### src/rtl/collision_pkg.sv
// Shared types and pair-numbering helpers for the collision scheduler.
package collision_pkg;

  typedef enum logic [1:0] {
    IDLE,
    ISSUE,
    DRAIN,
    COMMIT
  } sched_state_t;

  function automatic int npairs(input int n);
    return n * (n - 1) / 2;
  endfunction

  // Row a contributes (n-1-a) pairs, so row start = a*(2n-a-1)/2
  function automatic int pair_index(input int a, input int b, input int n);
    return a * (2 * n - a - 1) / 2 + (b - a - 1);
  endfunction

endpackage

### src/rtl/collision_scheduler_pair_walker.sv
// Lexicographic (a,b) pair generator with a<b; parks at (0,1) whenever start is high.
module pair_walker #(
  parameter int N_OBJ = 4,
  parameter int IW    = $clog2(N_OBJ)
) (
  input  logic          clk,
  input  logic          reset,
  input  logic          start,
  input  logic          advance,
  output logic [IW-1:0] a,
  output logic [IW-1:0] b,
  output logic          last
);

  assign last = (a == IW'(N_OBJ - 2)) && (b == IW'(N_OBJ - 1));

  // Wrapping back to (0,1) after the last pair keeps the outputs parked between sweeps
  always_ff @(posedge clk) begin
    if (reset) begin
      a <= '0;
      b <= '0;
    end else if (start || (advance && last)) begin
      a <= '0;
      b <= IW'(1);
    end else if (advance) begin
      if (b == IW'(N_OBJ - 1)) begin
        a <= a + IW'(1);
        b <= a + IW'(2);
      end else begin
        b <= b + IW'(1);
      end
    end
  end

endmodule

### src/rtl/collision_scheduler.sv
// Frame-synchronous sweep of all object pairs through one shared collision detector.
// Optional COLLISION_PAIR_MATRIX_EN adds the per-pair hit output pair_hits.
module collision_scheduler
  import collision_pkg::*;
#(
  parameter int N_OBJ      = 4,
  parameter int CD_LATENCY = 1,
  parameter int IW         = $clog2(N_OBJ)
) (
  input  logic             clk,
  input  logic             reset,
  input  logic             frame_start,
  input  logic [N_OBJ-1:0] obj_valid,
  output logic [IW-1:0]    cd_idx_a,
  output logic [IW-1:0]    cd_idx_b,
  output logic             cd_req,
  input  logic             cd_hit,
  output logic [N_OBJ-1:0] collide_flags,
  output logic             busy,
  output logic             done,
  output logic             overrun
`ifdef COLLISION_PAIR_MATRIX_EN
  ,
  output logic [npairs(N_OBJ)-1:0] pair_hits
`endif
);

  localparam int NPAIRS = npairs(N_OBJ);
  localparam int TAG_W  = 1 + 2 * IW;
  localparam int LAT_W  = (CD_LATENCY > 1) ? $clog2(CD_LATENCY) : 1;

  sched_state_t     state, state_nxt;
  logic [N_OBJ-1:0] vmask;
  logic [N_OBJ-1:0] shadow, shadow_nxt;
  logic [LAT_W-1:0] drain_cnt;
  logic             walk_last;
  logic [TAG_W-1:0] tag_in, tag_out;
  logic             tag_req;
  logic [IW-1:0]    tag_a, tag_b;
  logic             result_hit;

  pair_walker #(.N_OBJ(N_OBJ), .IW(IW)) u_walker (
    .clk    (clk),
    .reset  (reset),
    .start  (state != ISSUE),
    .advance(state == ISSUE),
    .a      (cd_idx_a),
    .b      (cd_idx_b),
    .last   (walk_last)
  );

  assign cd_req = (state == ISSUE) && vmask[cd_idx_a] && vmask[cd_idx_b];
  assign busy   = (state != IDLE);
  assign done   = (state == COMMIT);
  assign tag_in = {cd_req, cd_idx_a, cd_idx_b};

  // Tag pipe mirrors the detector latency so each cd_hit meets its own pair
  generate
    if (CD_LATENCY == 0) begin : g_tag_comb
      assign tag_out = tag_in;
    end else begin : g_tag_pipe
      logic [TAG_W-1:0] pipe [CD_LATENCY];
      always_ff @(posedge clk) begin
        if (reset) begin
          for (int i = 0; i < CD_LATENCY; i++) pipe[i] <= '0;
        end else begin
          pipe[0] <= tag_in;
          for (int i = 1; i < CD_LATENCY; i++) pipe[i] <= pipe[i-1];
        end
      end
      assign tag_out = pipe[CD_LATENCY-1];
    end
  endgenerate

  assign {tag_req, tag_a, tag_b} = tag_out;
  assign result_hit = tag_req && cd_hit;

  always_comb begin
    shadow_nxt = shadow;
    if (result_hit) begin
      shadow_nxt[tag_a] = 1'b1;
      shadow_nxt[tag_b] = 1'b1;
    end
  end

  always_comb begin
    state_nxt = state;
    case (state)
      IDLE:    if (frame_start) state_nxt = ISSUE;
      ISSUE:   if (walk_last) state_nxt = (CD_LATENCY > 0) ? DRAIN : COMMIT;
      DRAIN:   if (int'(drain_cnt) == CD_LATENCY - 1) state_nxt = COMMIT;
      COMMIT:  state_nxt = IDLE;
      default: state_nxt = IDLE;
    endcase
  end

  // Flags load on entry to COMMIT, folding in the result that lands that same edge
  always_ff @(posedge clk) begin
    if (reset) begin
      state         <= IDLE;
      vmask         <= '0;
      shadow        <= '0;
      collide_flags <= '0;
      drain_cnt     <= '0;
      overrun       <= 1'b0;
    end else begin
      state <= state_nxt;
      if (state == IDLE && frame_start) begin
        vmask  <= obj_valid;
        shadow <= '0;
      end else begin
        shadow <= shadow_nxt;
      end
      drain_cnt <= (state == DRAIN) ? drain_cnt + 1'b1 : '0;
      if (state_nxt == COMMIT) collide_flags <= shadow_nxt;
      if (frame_start && busy) overrun <= 1'b1;
    end
  end

`ifdef COLLISION_PAIR_MATRIX_EN
  localparam int PW = (NPAIRS > 1) ? $clog2(NPAIRS) : 1;

  logic [NPAIRS-1:0] pair_shadow, pair_shadow_nxt;
  logic [PW-1:0]     tag_pidx;

  assign tag_pidx = PW'(pair_index(int'(tag_a), int'(tag_b), N_OBJ));

  always_comb begin
    pair_shadow_nxt = pair_shadow;
    if (result_hit) pair_shadow_nxt[tag_pidx] = 1'b1;
  end

  always_ff @(posedge clk) begin
    if (reset) begin
      pair_shadow <= '0;
      pair_hits   <= '0;
    end else begin
      if (state == IDLE && frame_start) pair_shadow <= '0;
      else pair_shadow <= pair_shadow_nxt;
      if (state_nxt == COMMIT) pair_hits <= pair_shadow_nxt;
    end
  end
`endif

endmodule

### config.mk
export PLATFORM = asap7
export DESIGN_NAME = collision_scheduler
export DESIGN_NICKNAME = d
export VERILOG_FILES = /design/src/rtl/collision_pkg.sv /design/src/rtl/collision_scheduler_pair_walker.sv /design/src/rtl/collision_scheduler.sv
export SDC_FILE = /design/constraint.sdc
export NUM_CORES = 1
export LEC_CHECK = 0
export BUFFER_PORTS_ARGS = -buffer_cell BUFx4_ASAP7_75t_R
export CORE_MARGIN = 1
export CORE_UTILIZATION = 46
export CORNER = TC
export DETAILED_ROUTE_END_ITERATION = 10
export PLACE_DENSITY = 0.68
export SETUP_SLACK_MARGIN = 20.0
export SLEW_MARGIN = 20
export SYNTH_ARGS = -nofsm -noshare
export SYNTH_HDL_FRONTEND = slang
export SYNTH_SLANG_ARGS = --single-unit
### constraint.sdc
# times in ps, capacitances in fF
create_clock -name clk -period 322 [get_ports clk]
set_input_delay 64.4 -clock clk [delete_from_list [all_inputs] [get_ports clk]]
set_output_delay 64.4 -clock clk [all_outputs]
set_load 10 [all_outputs]
==> flow_summary.ini, run 1 <==
[run_status]
result_of_the_run = finished, violations left
failed_checks = negative setup slack

[detailed_routing]
drt.antenna.violating_nets = 0
drt_first_pass_iters = 2
detail_route.wirelength_um = 254
remaining_drc_errors = 0
detailedRoute.firstIterationViolations = 26
viasPerCell = 5.633
routedWlPerCell_um = 1.351
dr_total_vias = 1059

[yosys]
synth_warnings = 1
synth_sequential_area_ratio = 0.4452
post_synth_num_cell_types = 23
synth-seq-cells = 25
synth_fp_nets = 131
syn_area_um2 = 16.37
syn-instance-count = 123
synth_area_per_cell_um2 = 0.1331

[hold_path]
worstHoldPathType = in -> reg
min_delay_path_depth = 2
holdPathEnd = g_tag_pipe.pipe[0][1]$_SDFF_PP0_
worstHoldStart = reset

[global_routing]
maximum_number_of_pins_on_one_net_before_global_route_repair = 14
grt_util_m4 = 0.02254
wire_length_of_the_first_global_routing_pass_um = 429
gr-usage-all-layers = 0.05454
grt_overflow_total = 0
grt_util_m3 = 0.1157
number_of_global_route_vias_before_repair = 1069
global_route.peak_usage_layer = M3
grt_use_m2 = 0.1071

[final_layout]
post_route_cells_drive_above_1_share = 0.4247
final_common_cell = DFFHQNx1_ASAP7_75t_R
area.growth.synth_to_final_pct = 20.75
layout.filler_cells = 193
layout.cells.non_filler = 188
layout.cells.most_common_list = DFFHQNx1_ASAP7_75t_R, BUFx4_ASAP7_75t_R, INVx1_ASAP7_75t_R, NOR2x1_ASAP7_75t_R, NAND2x1_ASAP7_75t_R
finalInstanceArea_um2 = 19.77
antenna-diode-count = 0
final_net_count = 155

[clocking]
ctsLongestPathBuffers = 2
numCtsBuffers = 3
cts_htree_levels = 1
clock_transition_at_the_register_clock_pins_on_the_worst_setup_and_hold_paths_after_cts_ps = 40
cts_tree = done
clock_sinks = 25
cts.root.buffer_cell = BUFx2_ASAP7_75t_R
clk-insertion-delay-late_ps = 49

[critical_path]
r2r_end = collide_flags[0]$_SDFFE_PP0P_
critical_path.slowest_cell = DFFHQNx2_ASAP7_75t_R
cp.required_ps = 258
critical_path.max_fanout = 4
crit_cells = 5
slowest_stage_delay_on_critical_path_ps = 75
regToRegStartpoint = state[1]$_SDFF_PP0_
criticalPathCategory = reg -> out
arrival_time_at_the_worst_endpoint_ps = 261
worstPathCellList = OR2x2 > OA211x2 > AOI211x1 > AND3x1 > BUFx6f
cp_top_family = flip-flops
reg2reg_depth = 5
worst_setup_path_start_kind = flip-flop
worstPathBufferInverterCount = 1
reg_to_reg_slack_setup_ps = 107
crit_path_end_kind = output pin

[sta]
finalCritPeriodShare = 1.011
worst_slew_pin_slew_ps = 69.21
final_critical_path_setup_slack_ps = -3.599
grt_setup_unrepaired = true
hold_violations = 0
fin_skew_ps = 4.462
report.final.slew_viol_count = 0
whs_ps = 34.65
min_period_ps = 325.6
clock.fmax_mhz = 3071
maxSlewHeadroom = 0.7837
setup_viol = 1
setup-tns-final_ps = -3.599

[die]
floorplan.die_area_um2 = 63.46
core_region_area_um2 = 33.68
fp.dieH_um = 7.966
io_pins = 20
core.rowCount = 21
die_w_um = 7.966
start_util = 0.4861

[power_and_ir_drop]
leakage_nw = 19.06
max-vdd-ir-drop_mv = 2.177
power.density_nw_per_um2 = 8095

[placement]
port_buffers = 19
placed_area_um2 = 19.10
dp_hpwl_um = 198.1
number_of_placed_cells_counting_well_taps = 181
globalplace.congestion = 0.4758

[flow_run]
drv.max_cap_violation_count = 0
-- cell families (layout without fill, tap and decap cells) --
kind of cell / count (synthesis) / after routing / share of synthesized area
buffers and inverters: 23 / 46 / 0.09261
flip-flops: 25 / 25 / 0.4452
AND/OR/NAND/NOR: 43 / 43 / 0.2449
AO/OA/AOI/OAI: 32 / 32 / 0.2173
-- worst reg2reg max path: cells and delay by family (launching register included) --
family	cells	stage delay, ps
AND/OR/NAND/NOR	1	44
AO/OA/AOI/OAI	2	52
flip-flops	1	64
buffers and inverters	2	50
-- where the power goes --
group / leakage, nW / total, mW / switching (mW) / internal [mW]
registers: 5.59 / 0.0970 / 0.00291 / 0.0941
logic: 13.2 / 0.0239 / 0.0130 / 0.0109
clock network: 0.273 / 0.0392 / 0.0265 / 0.0127
-- per-layer routing --
metal | up-vias | wire [µm]
M6 | 0 | 0
M7 | - | 0
M4 | 13 | 16
M1 | 448 | -
M5 | 0 | 9
M3 | 39 | 126
M2 | 559 | 102
-- final cells by class --
| class | count | area [µm²] | area share |
|---|---|---|---|
| multi-input cells | 75 | 7.567 | 0.3827 |
| repair buffers | 25 | 2.566 | 0.1298 |
| clock buffers | 4 | 0.2916 | 0.01475 |
| inverters | 17 | 0.8165 | 0.04130 |
| flip-flops and latches | 25 | 7.305 | 0.3695 |
| well taps | 42 | 1.225 | 0.06195 |
-- cell usage after synthesis (all sizes together) --
cell,instances,area share
OR2,1,0.0053
OA211,7,0.050
AND4,2,0.013
NAND2,9,0.048
DFFHQN,25,0.45
INV,17,0.050
AO21,8,0.043
AOI211,1,0.011
AOI21,3,0.021
BUF,6,0.043
AOI22,2,0.018
OAI21,1,0.0071
AND2,8,0.043
AND3,7,0.037
NOR2,13,0.069
NAND3,1,0.018
OA22,2,0.018
OR3,2,0.011
OA21,8,0.050
-- worst max path at each step --
stage	to	startpoint	slack [ps]
4_1_cts	cd_req	u_walker.a[0]$_SDFFE_PP0P_	-8
3_3_place_gp	cd_req	u_walker.a[0]$_SDFFE_PP0P_	38
5_1_grt	cd_req	u_walker.a[0]$_SDFFE_PP0P_	-10
3_5_place_dp	cd_req	u_walker.a[0]$_SDFFE_PP0P_	33
2_1_floorplan	cd_req	u_walker.a[1]$_SDFFE_PP0P_	31
6_report	cd_req	u_walker.a[0]$_SDFFE_PP0P_	-4
-- state kept, by name, summed over array words and instances, names as in the netlist --
name	count
overrun	1
u_walker.a	2
u_walker.b	2
state	2
collide_flags	4
shadow	4
drain_cnt	1
vmask	4
g_tag_pipe.pipe	5
-- timing repair --
item / CTS / global route
gates resized for setup: 3 / 0
pin swaps: 3 / 1
setup endpoints to repair: 1 / 1
hold buffers: 0 / 0
setup buffers: 2 / 1
-- metrics by stage --
step | util | total power, mW | setup slack (ps)
3_3_place_gp | 0.5671 | 0.1247 | 37.75
5_1_grt | 0.5870 | 0.1644 | -9.889
2_1_floorplan | - | 0.1194 | 31.11
4_1_cts | 0.5844 | 0.1609 | -8.016
6_report | 0.5870 | 0.1600 | -3.599
3_5_place_dp | 0.5671 | 0.1248 | 33.47
Note: power is estimated with default switching activity, not from simulation.
==> run 2, diff against run 1 <==
GPL_TIMING_DRIVEN = 0   (was unset)
SYNTH_HIERARCHICAL = 1   (was unset)
SYNTH_MINIMUM_KEEP_SIZE = 0   (was unset)
==> flow_summary.ini, run 2 <==
[run_status]
result_of_the_run = complete, no violations

[critical_path]
cp.required_ps = 258
worst_setup_path_start_kind = flip-flop
timing.critical_path.from = u_walker/a[1]$_SDFFE_PP0P_
critical_path.max_fanout = 6
criticalPathCategory = reg -> out
crit_path_end_kind = output pin
regToRegStartpoint = state[0]$_SDFF_PP0_
arrival_time_at_the_worst_endpoint_ps = 247

[flow_run]
drv.max_cap_violation_count = 0

[final_layout]
max_ffs_per_register = 5
area.growth.synth_to_final_pct = 24.62
final_common_cell = DFFHQNx1_ASAP7_75t_R
antenna-diode-count = 0
regMostFlops = g_tag_pipe.pipe
post_route_cells_drive_above_1_share = 0.4321
layout.cells.most_common_list = DFFHQNx1_ASAP7_75t_R, INVx1_ASAP7_75t_R, BUFx4_ASAP7_75t_R
final_net_count = 171
finalCoreUtilization = 0.5965
layout.filler_cells = 189

[clocking]
hold_fix_buffer_count_after_cts = 0
numCtsBuffers = 3
clk-insertion-delay-late_ps = 49
ctsLongestPathBuffers = 2
cts_tree = done
clock_sinks = 25
cts.root.buffer_cell = BUFx2_ASAP7_75t_R
cts_htree_levels = 1
clock_transition_at_the_register_clock_pins_on_the_worst_setup_and_hold_paths_after_cts_ps = 41

[detailed_routing]
dr_total_vias = 1141
detailedRoute.firstIterationViolations = 7
routedWlPerCell_um = 1.286
detail_route.wirelength_um = 265
remaining_drc_errors = 0
viasPerCell = 5.539
drt.antenna.violating_nets = 0
drt_first_pass_iters = 2

[power_and_ir_drop]
report.power.total_uw = 175.5
max-vdd-ir-drop_mv = 2.549
leakage_nw = 20.83
power.density_nw_per_um2 = 8115

[sta]
finalCritPeriodShare = 0.9677
worst_slew_pin_slew_ps = 58.45
grt_setup_unrepaired = true
min_period_ps = 311.6
maxSlewHeadroom = 0.8173
clock.fmax_mhz = 3209
hold_violations = 0
setup_viol = 0
fin_skew_ps = 4.131
report.final.slew_viol_count = 0

[placement]
globalplace.congestion = 0.4750
dp_hpwl_um = 211.7
port_buffers = 19

[yosys]
synth_xor_area_frac = 0
yosys-top-cells-count = DFFHQNx1_ASAP7_75t_R, INVx1_ASAP7_75t_R, AND2x2_ASAP7_75t_R, NAND2x1_ASAP7_75t_R, AO21x1_ASAP7_75t_R
post_synth_num_cell_types = 29
yosys_most_used_dff = DFFHQNx1_ASAP7_75t_R
synth-seq-cells = 25
leading_post_synthesis_cells_by_cell_area = DFFHQNx1_ASAP7_75t_R, AND2x2_ASAP7_75t_R, NAND2x1_ASAP7_75t_R
synth_area_per_cell_um2 = 0.1305
syn-instance-count = 133
synth.top_cell.area_share = 0.4202
syn_area_um2 = 17.35
synth_simple_gate_area_frac = 0.2513
synth_warnings = 33
synth_adder_area_share = 0
synth-compound-area-share = 0.2294
post-synth-top-area-cell = DFFHQNx1_ASAP7_75t_R
yosysMostFrequentCell = DFFHQNx1_ASAP7_75t_R
synth_fp_nets = 141
synth_sequential_area_ratio = 0.4202
synth_comb_area_leader = simple AND/OR/NAND/NOR gates
synth_async_sr_flop_share = 0

[hold_path]
worstHoldStart = reset
worstHoldPathType = in -> reg

[global_routing]
wire_length_of_the_first_global_routing_pass_um = 454
maximum_number_of_pins_on_one_net_before_global_route_repair = 15
grt_overflow_total = 0
gr-usage-all-layers = 0.05232
number_of_global_route_vias_before_repair = 1127

[die]
floorplan.die_area_um2 = 66.28
core_region_area_um2 = 36.25
die_w_um = 8.141
fp.dieH_um = 8.141
io_pins = 20
core.rowCount = 22
start_util = 0.4787
-- run 2: routing by layer --
metal | routed length [µm] | global-route usage | part of all wire
M5 | 7 | 0.01754 | 0.026
M4 | 19 | 0.01920 | 0.072
M2 | 105 | 0.1134 | 0.40
M6 | 0 | 0 | 0
M3 | 133 | 0.1050 | 0.50
M7 | 0 | 0 | 0
-- run 2: cell type report --
type / instances / area [µm²] / area share
Tap cell: 44 / 1.283 / 0.05934
Timing Repair Buffer: 25 / 2.508 / 0.1160
Buffer: 4 / 0.4811 / 0.02225
Multi-Input combinational cell: 79 / 8.340 / 0.3857
Inverter: 25 / 1.283 / 0.05934
Sequential cell: 25 / 7.305 / 0.3378
Clock buffer: 4 / 0.4228 / 0.01955
-- run 2: metrics by stage --
stage / std cells / TNS [ps] / hold slack (ps) / worst slack [ps] / area [µm²]
3_3_place_gp: 196 / 0 / 52.10 / 43.49 / 20.63
3_5_place_dp: 196 / 0 / 53.07 / 44.45 / 20.63
6_report: 206 / 0 / 30.49 / 10.39 / 21.62
4_1_cts: 204 / 0 / 29.92 / 9.212 / 21.45
2_1_floorplan: 133 / 0 / 50.82 / 21.44 / 17.41
5_1_grt: 206 / -0.3792 / 28.21 / -0.3792 / 21.62
-- run 2: repair_timing --
item,CTS,global route
gates resized for setup,3,0
endpoints found under the setup margin,1,1
setup buffers,4,2
pin swaps,1,0
-- run 2: logic make-up (layout without fill, tap and decap cells) --
kind of cell / after synthesis / after routing
buffers and inverters: 29 / 58
AO/OA/AOI/OAI: 34 / 34
AND/OR/NAND/NOR: 45 / 45
flip-flops: 25 / 25
-- run 2: worst paths after layout --
path | to | cells past startpoint | slack [ps]
worst max-delay path | cd_req | 6 | 10
worst min-delay path | state[0]$_SDFF_PP0_ | 2 | 30
worst max register to register | u_walker/b[1]$_SDFFE_PP0P_ | 8 | 96
worst min register to register | shadow[0]$_SDFF_PP0_ | 1 | 51
-- run 2: power breakdown --
group | switching [mW] | leakage, nW | internal, mW
sequential | 0.00233 | 5.59 | 0.0940
clock | 0.0270 | 0.512 | 0.0227
combinational | 0.0163 | 14.7 | 0.0132
total | 0.0456 | 20.8 | 0.130
-- run 2: worst max-delay path, cell delays in order, from the launching register on --
cell	delay [ps]
DFFHQNx2_ASAP7_75t_R	75
INVx4_ASAP7_75t_R	17
NOR2x1_ASAP7_75t_R	11
AO21x1_ASAP7_75t_R	26
NAND2x1_ASAP7_75t_R	15
AOI221x1_ASAP7_75t_R	23
BUFx6f_ASAP7_75t_R	29
==> run 3, diff against run 2 <==
CTS_BUF_LIST = BUFx8_ASAP7_75t_R   (was unset)
==> flow_summary.ini, run 3 (synthesis results as in run 2) <==
[sta]
setup_viol = 0
fin_skew_ps = 1.520
maxSlewHeadroom = 0.8174
min_period_ps = 301.1
finalCritPeriodShare = 0.9352
grt_setup_unrepaired = true
worst_slew_pin_slew_ps = 58.44
whs_ps = 41.67
hold_violations = 0
clock.fmax_mhz = 3321
report.final.slew_viol_count = 0
setup-tns-final_ps = 0

[placement]
port_buffers = 19
globalplace.congestion = 0.4750
placed_area_um2 = 20.63
dp_hpwl_um = 211.7

[detailed_routing]
drt.antenna.violating_nets = 0
detail_route.wirelength_um = 266
topRoutingLayerUsed = M5
detailedRoute.firstIterationViolations = 18
m3_length_um = 132
m2_length_um = 106
dr_total_vias = 1141
routedWlPerCell_um = 1.291
remaining_drc_errors = 0
m4_wire_length_um = 18
drt_first_pass_iters = 2
viasPerCell = 5.539

[global_routing]
wire_length_of_the_first_global_routing_pass_um = 456
gr-usage-all-layers = 0.05276
number_of_global_route_vias_before_repair = 1131
maximum_number_of_pins_on_one_net_before_global_route_repair = 15
grt_overflow_total = 0

[flow_run]
drv.max_cap_violation_count = 0

[clocking]
hold_fix_buffer_count_after_cts = 0
clock_sinks = 25
numCtsBuffers = 3
ctsLongestPathBuffers = 2
cts.root.buffer_cell = BUFx8_ASAP7_75t_R
cts_htree_levels = 1
clk-insertion-delay-late_ps = 45
clock_transition_at_the_register_clock_pins_on_the_worst_setup_and_hold_paths_after_cts_ps = 17
cts_tree = done

[hold_path]
holdPathEnd = state[0]$_SDFF_PP0_
worstHoldPathType = in -> reg
min_delay_path_depth = 2
worstHoldStart = reset

[critical_path]
criticalPathCategory = reg -> out
critical_path.max_fanout = 6
crit_path_end_kind = output pin
r2r_end = u_walker/b[1]$_SDFFE_PP0P_
reg_to_reg_slack_setup_ps = 100
reg2reg_depth = 8
arrival_time_at_the_worst_endpoint_ps = 237
worst_setup_path_start_kind = flip-flop
cp.required_ps = 258
regToRegStartpoint = state[0]$_SDFF_PP0_

[final_layout]
max_ffs_per_register = 5
final_net_count = 171
multi_input_area_um2 = 8.340
final_common_cell = DFFHQNx1_ASAP7_75t_R
post_route_cells_drive_above_1_share = 0.4321
area.growth.synth_to_final_pct = 25.55
antenna-diode-count = 0
layout.filler_cells = 185
register_area_um2 = 7.305
layout.cells.most_common_list = DFFHQNx1_ASAP7_75t_R, INVx1_ASAP7_75t_R, BUFx4_ASAP7_75t_R
regMostFlops = g_tag_pipe.pipe
finalInstanceArea_um2 = 21.78

[die]
core.rowCount = 22
io_pins = 20
floorplan.die_area_um2 = 66.28
core_region_area_um2 = 36.25
die_w_um = 8.141
fp.dieH_um = 8.141
start_util = 0.4787

[power_and_ir_drop]
max-vdd-ir-drop_mv = 2.938
report.power.total_uw = 187.6
power.density_nw_per_um2 = 8611
leakage_nw = 21.08

[run_status]
result_of_the_run = complete, no violations
[run 3: cell types whose count changed in the layout (fill, tap and decap cells not counted), sizes merged]
cell  before  now
BUF       33   32
INV       25   26
[run 3: per-layer routing]
metal  GRT usage  vias up
M7             0        -
M1             -      493
M2        0.1139      595
M5       0.01949        0
M4       0.01920       10
M3        0.1050       43
M6             0        0
[run 3: metrics by stage]
step / setup slack, ps / std cells / utilization
after floorplan: 21.44 / 133 / -
after global placement: 43.49 / 196 / 0.5692
after detailed placement: 44.45 / 196 / 0.5692
after CTS: 20.19 / 204 / 0.5961
after global routing: 12.20 / 206 / 0.6010
final: 20.85 / 206 / 0.6010
[run 3: area by class of cell]
type / count / share of cell area
Sequential cell: 25 / 0.3353
Clock buffer: 3 / 0.02410
Buffer: 4 / 0.02209
Inverter: 25 / 0.05890
Tap cell: 44 / 0.05890
Clock inverter: 1 / 0.002677
Multi-Input combinational cell: 79 / 0.3829
Timing Repair Buffer: 25 / 0.1151
[run 3: worst max-delay path: stages, from the launching register on]
cell and delay [ps]:
DFFHQNx2_ASAP7_75t_R 68, INVx4_ASAP7_75t_R 17, NOR2x1_ASAP7_75t_R 11, AO21x1_ASAP7_75t_R 26, NAND2x1_ASAP7_75t_R 15, AOI221x1_ASAP7_75t_R 23, BUFx6f_ASAP7_75t_R 29
[run 3: timing repair]
| action | in CTS | in global routing |
|---|---|---|
| pin swaps | 1 | 0 |
| setup buffers | 4 | 2 |
| gates cloned | 0 | 0 |
| gates resized for setup | 3 | 0 |
| setup endpoints to repair | 1 | 1 |
[run 3: how the worst max path moves through the flow]
stage                                    start  endpoint  slack, ps  cells past startpoint
floorplan           u_walker/a[1]$_SDFFE_PP0P_    cd_req         21                      5
global placement    u_walker/a[1]$_SDFFE_PP0P_    cd_req         43                      6
detailed placement  u_walker/a[1]$_SDFFE_PP0P_    cd_req         44                      6
CTS                 u_walker/a[1]$_SDFFE_PP0P_    cd_req         20                      6
global route        u_walker/a[1]$_SDFFE_PP0P_    cd_req         12                      6
finish              u_walker/a[1]$_SDFFE_PP0P_    cd_req         21                      6
[run 3: report_power, final]
group	switching, mW	total [mW]	internal [mW]
clock	0.0281	0.0608	0.0327
combinational	0.0162	0.0294	0.0132
sequential	0.00232	0.0973	0.0950
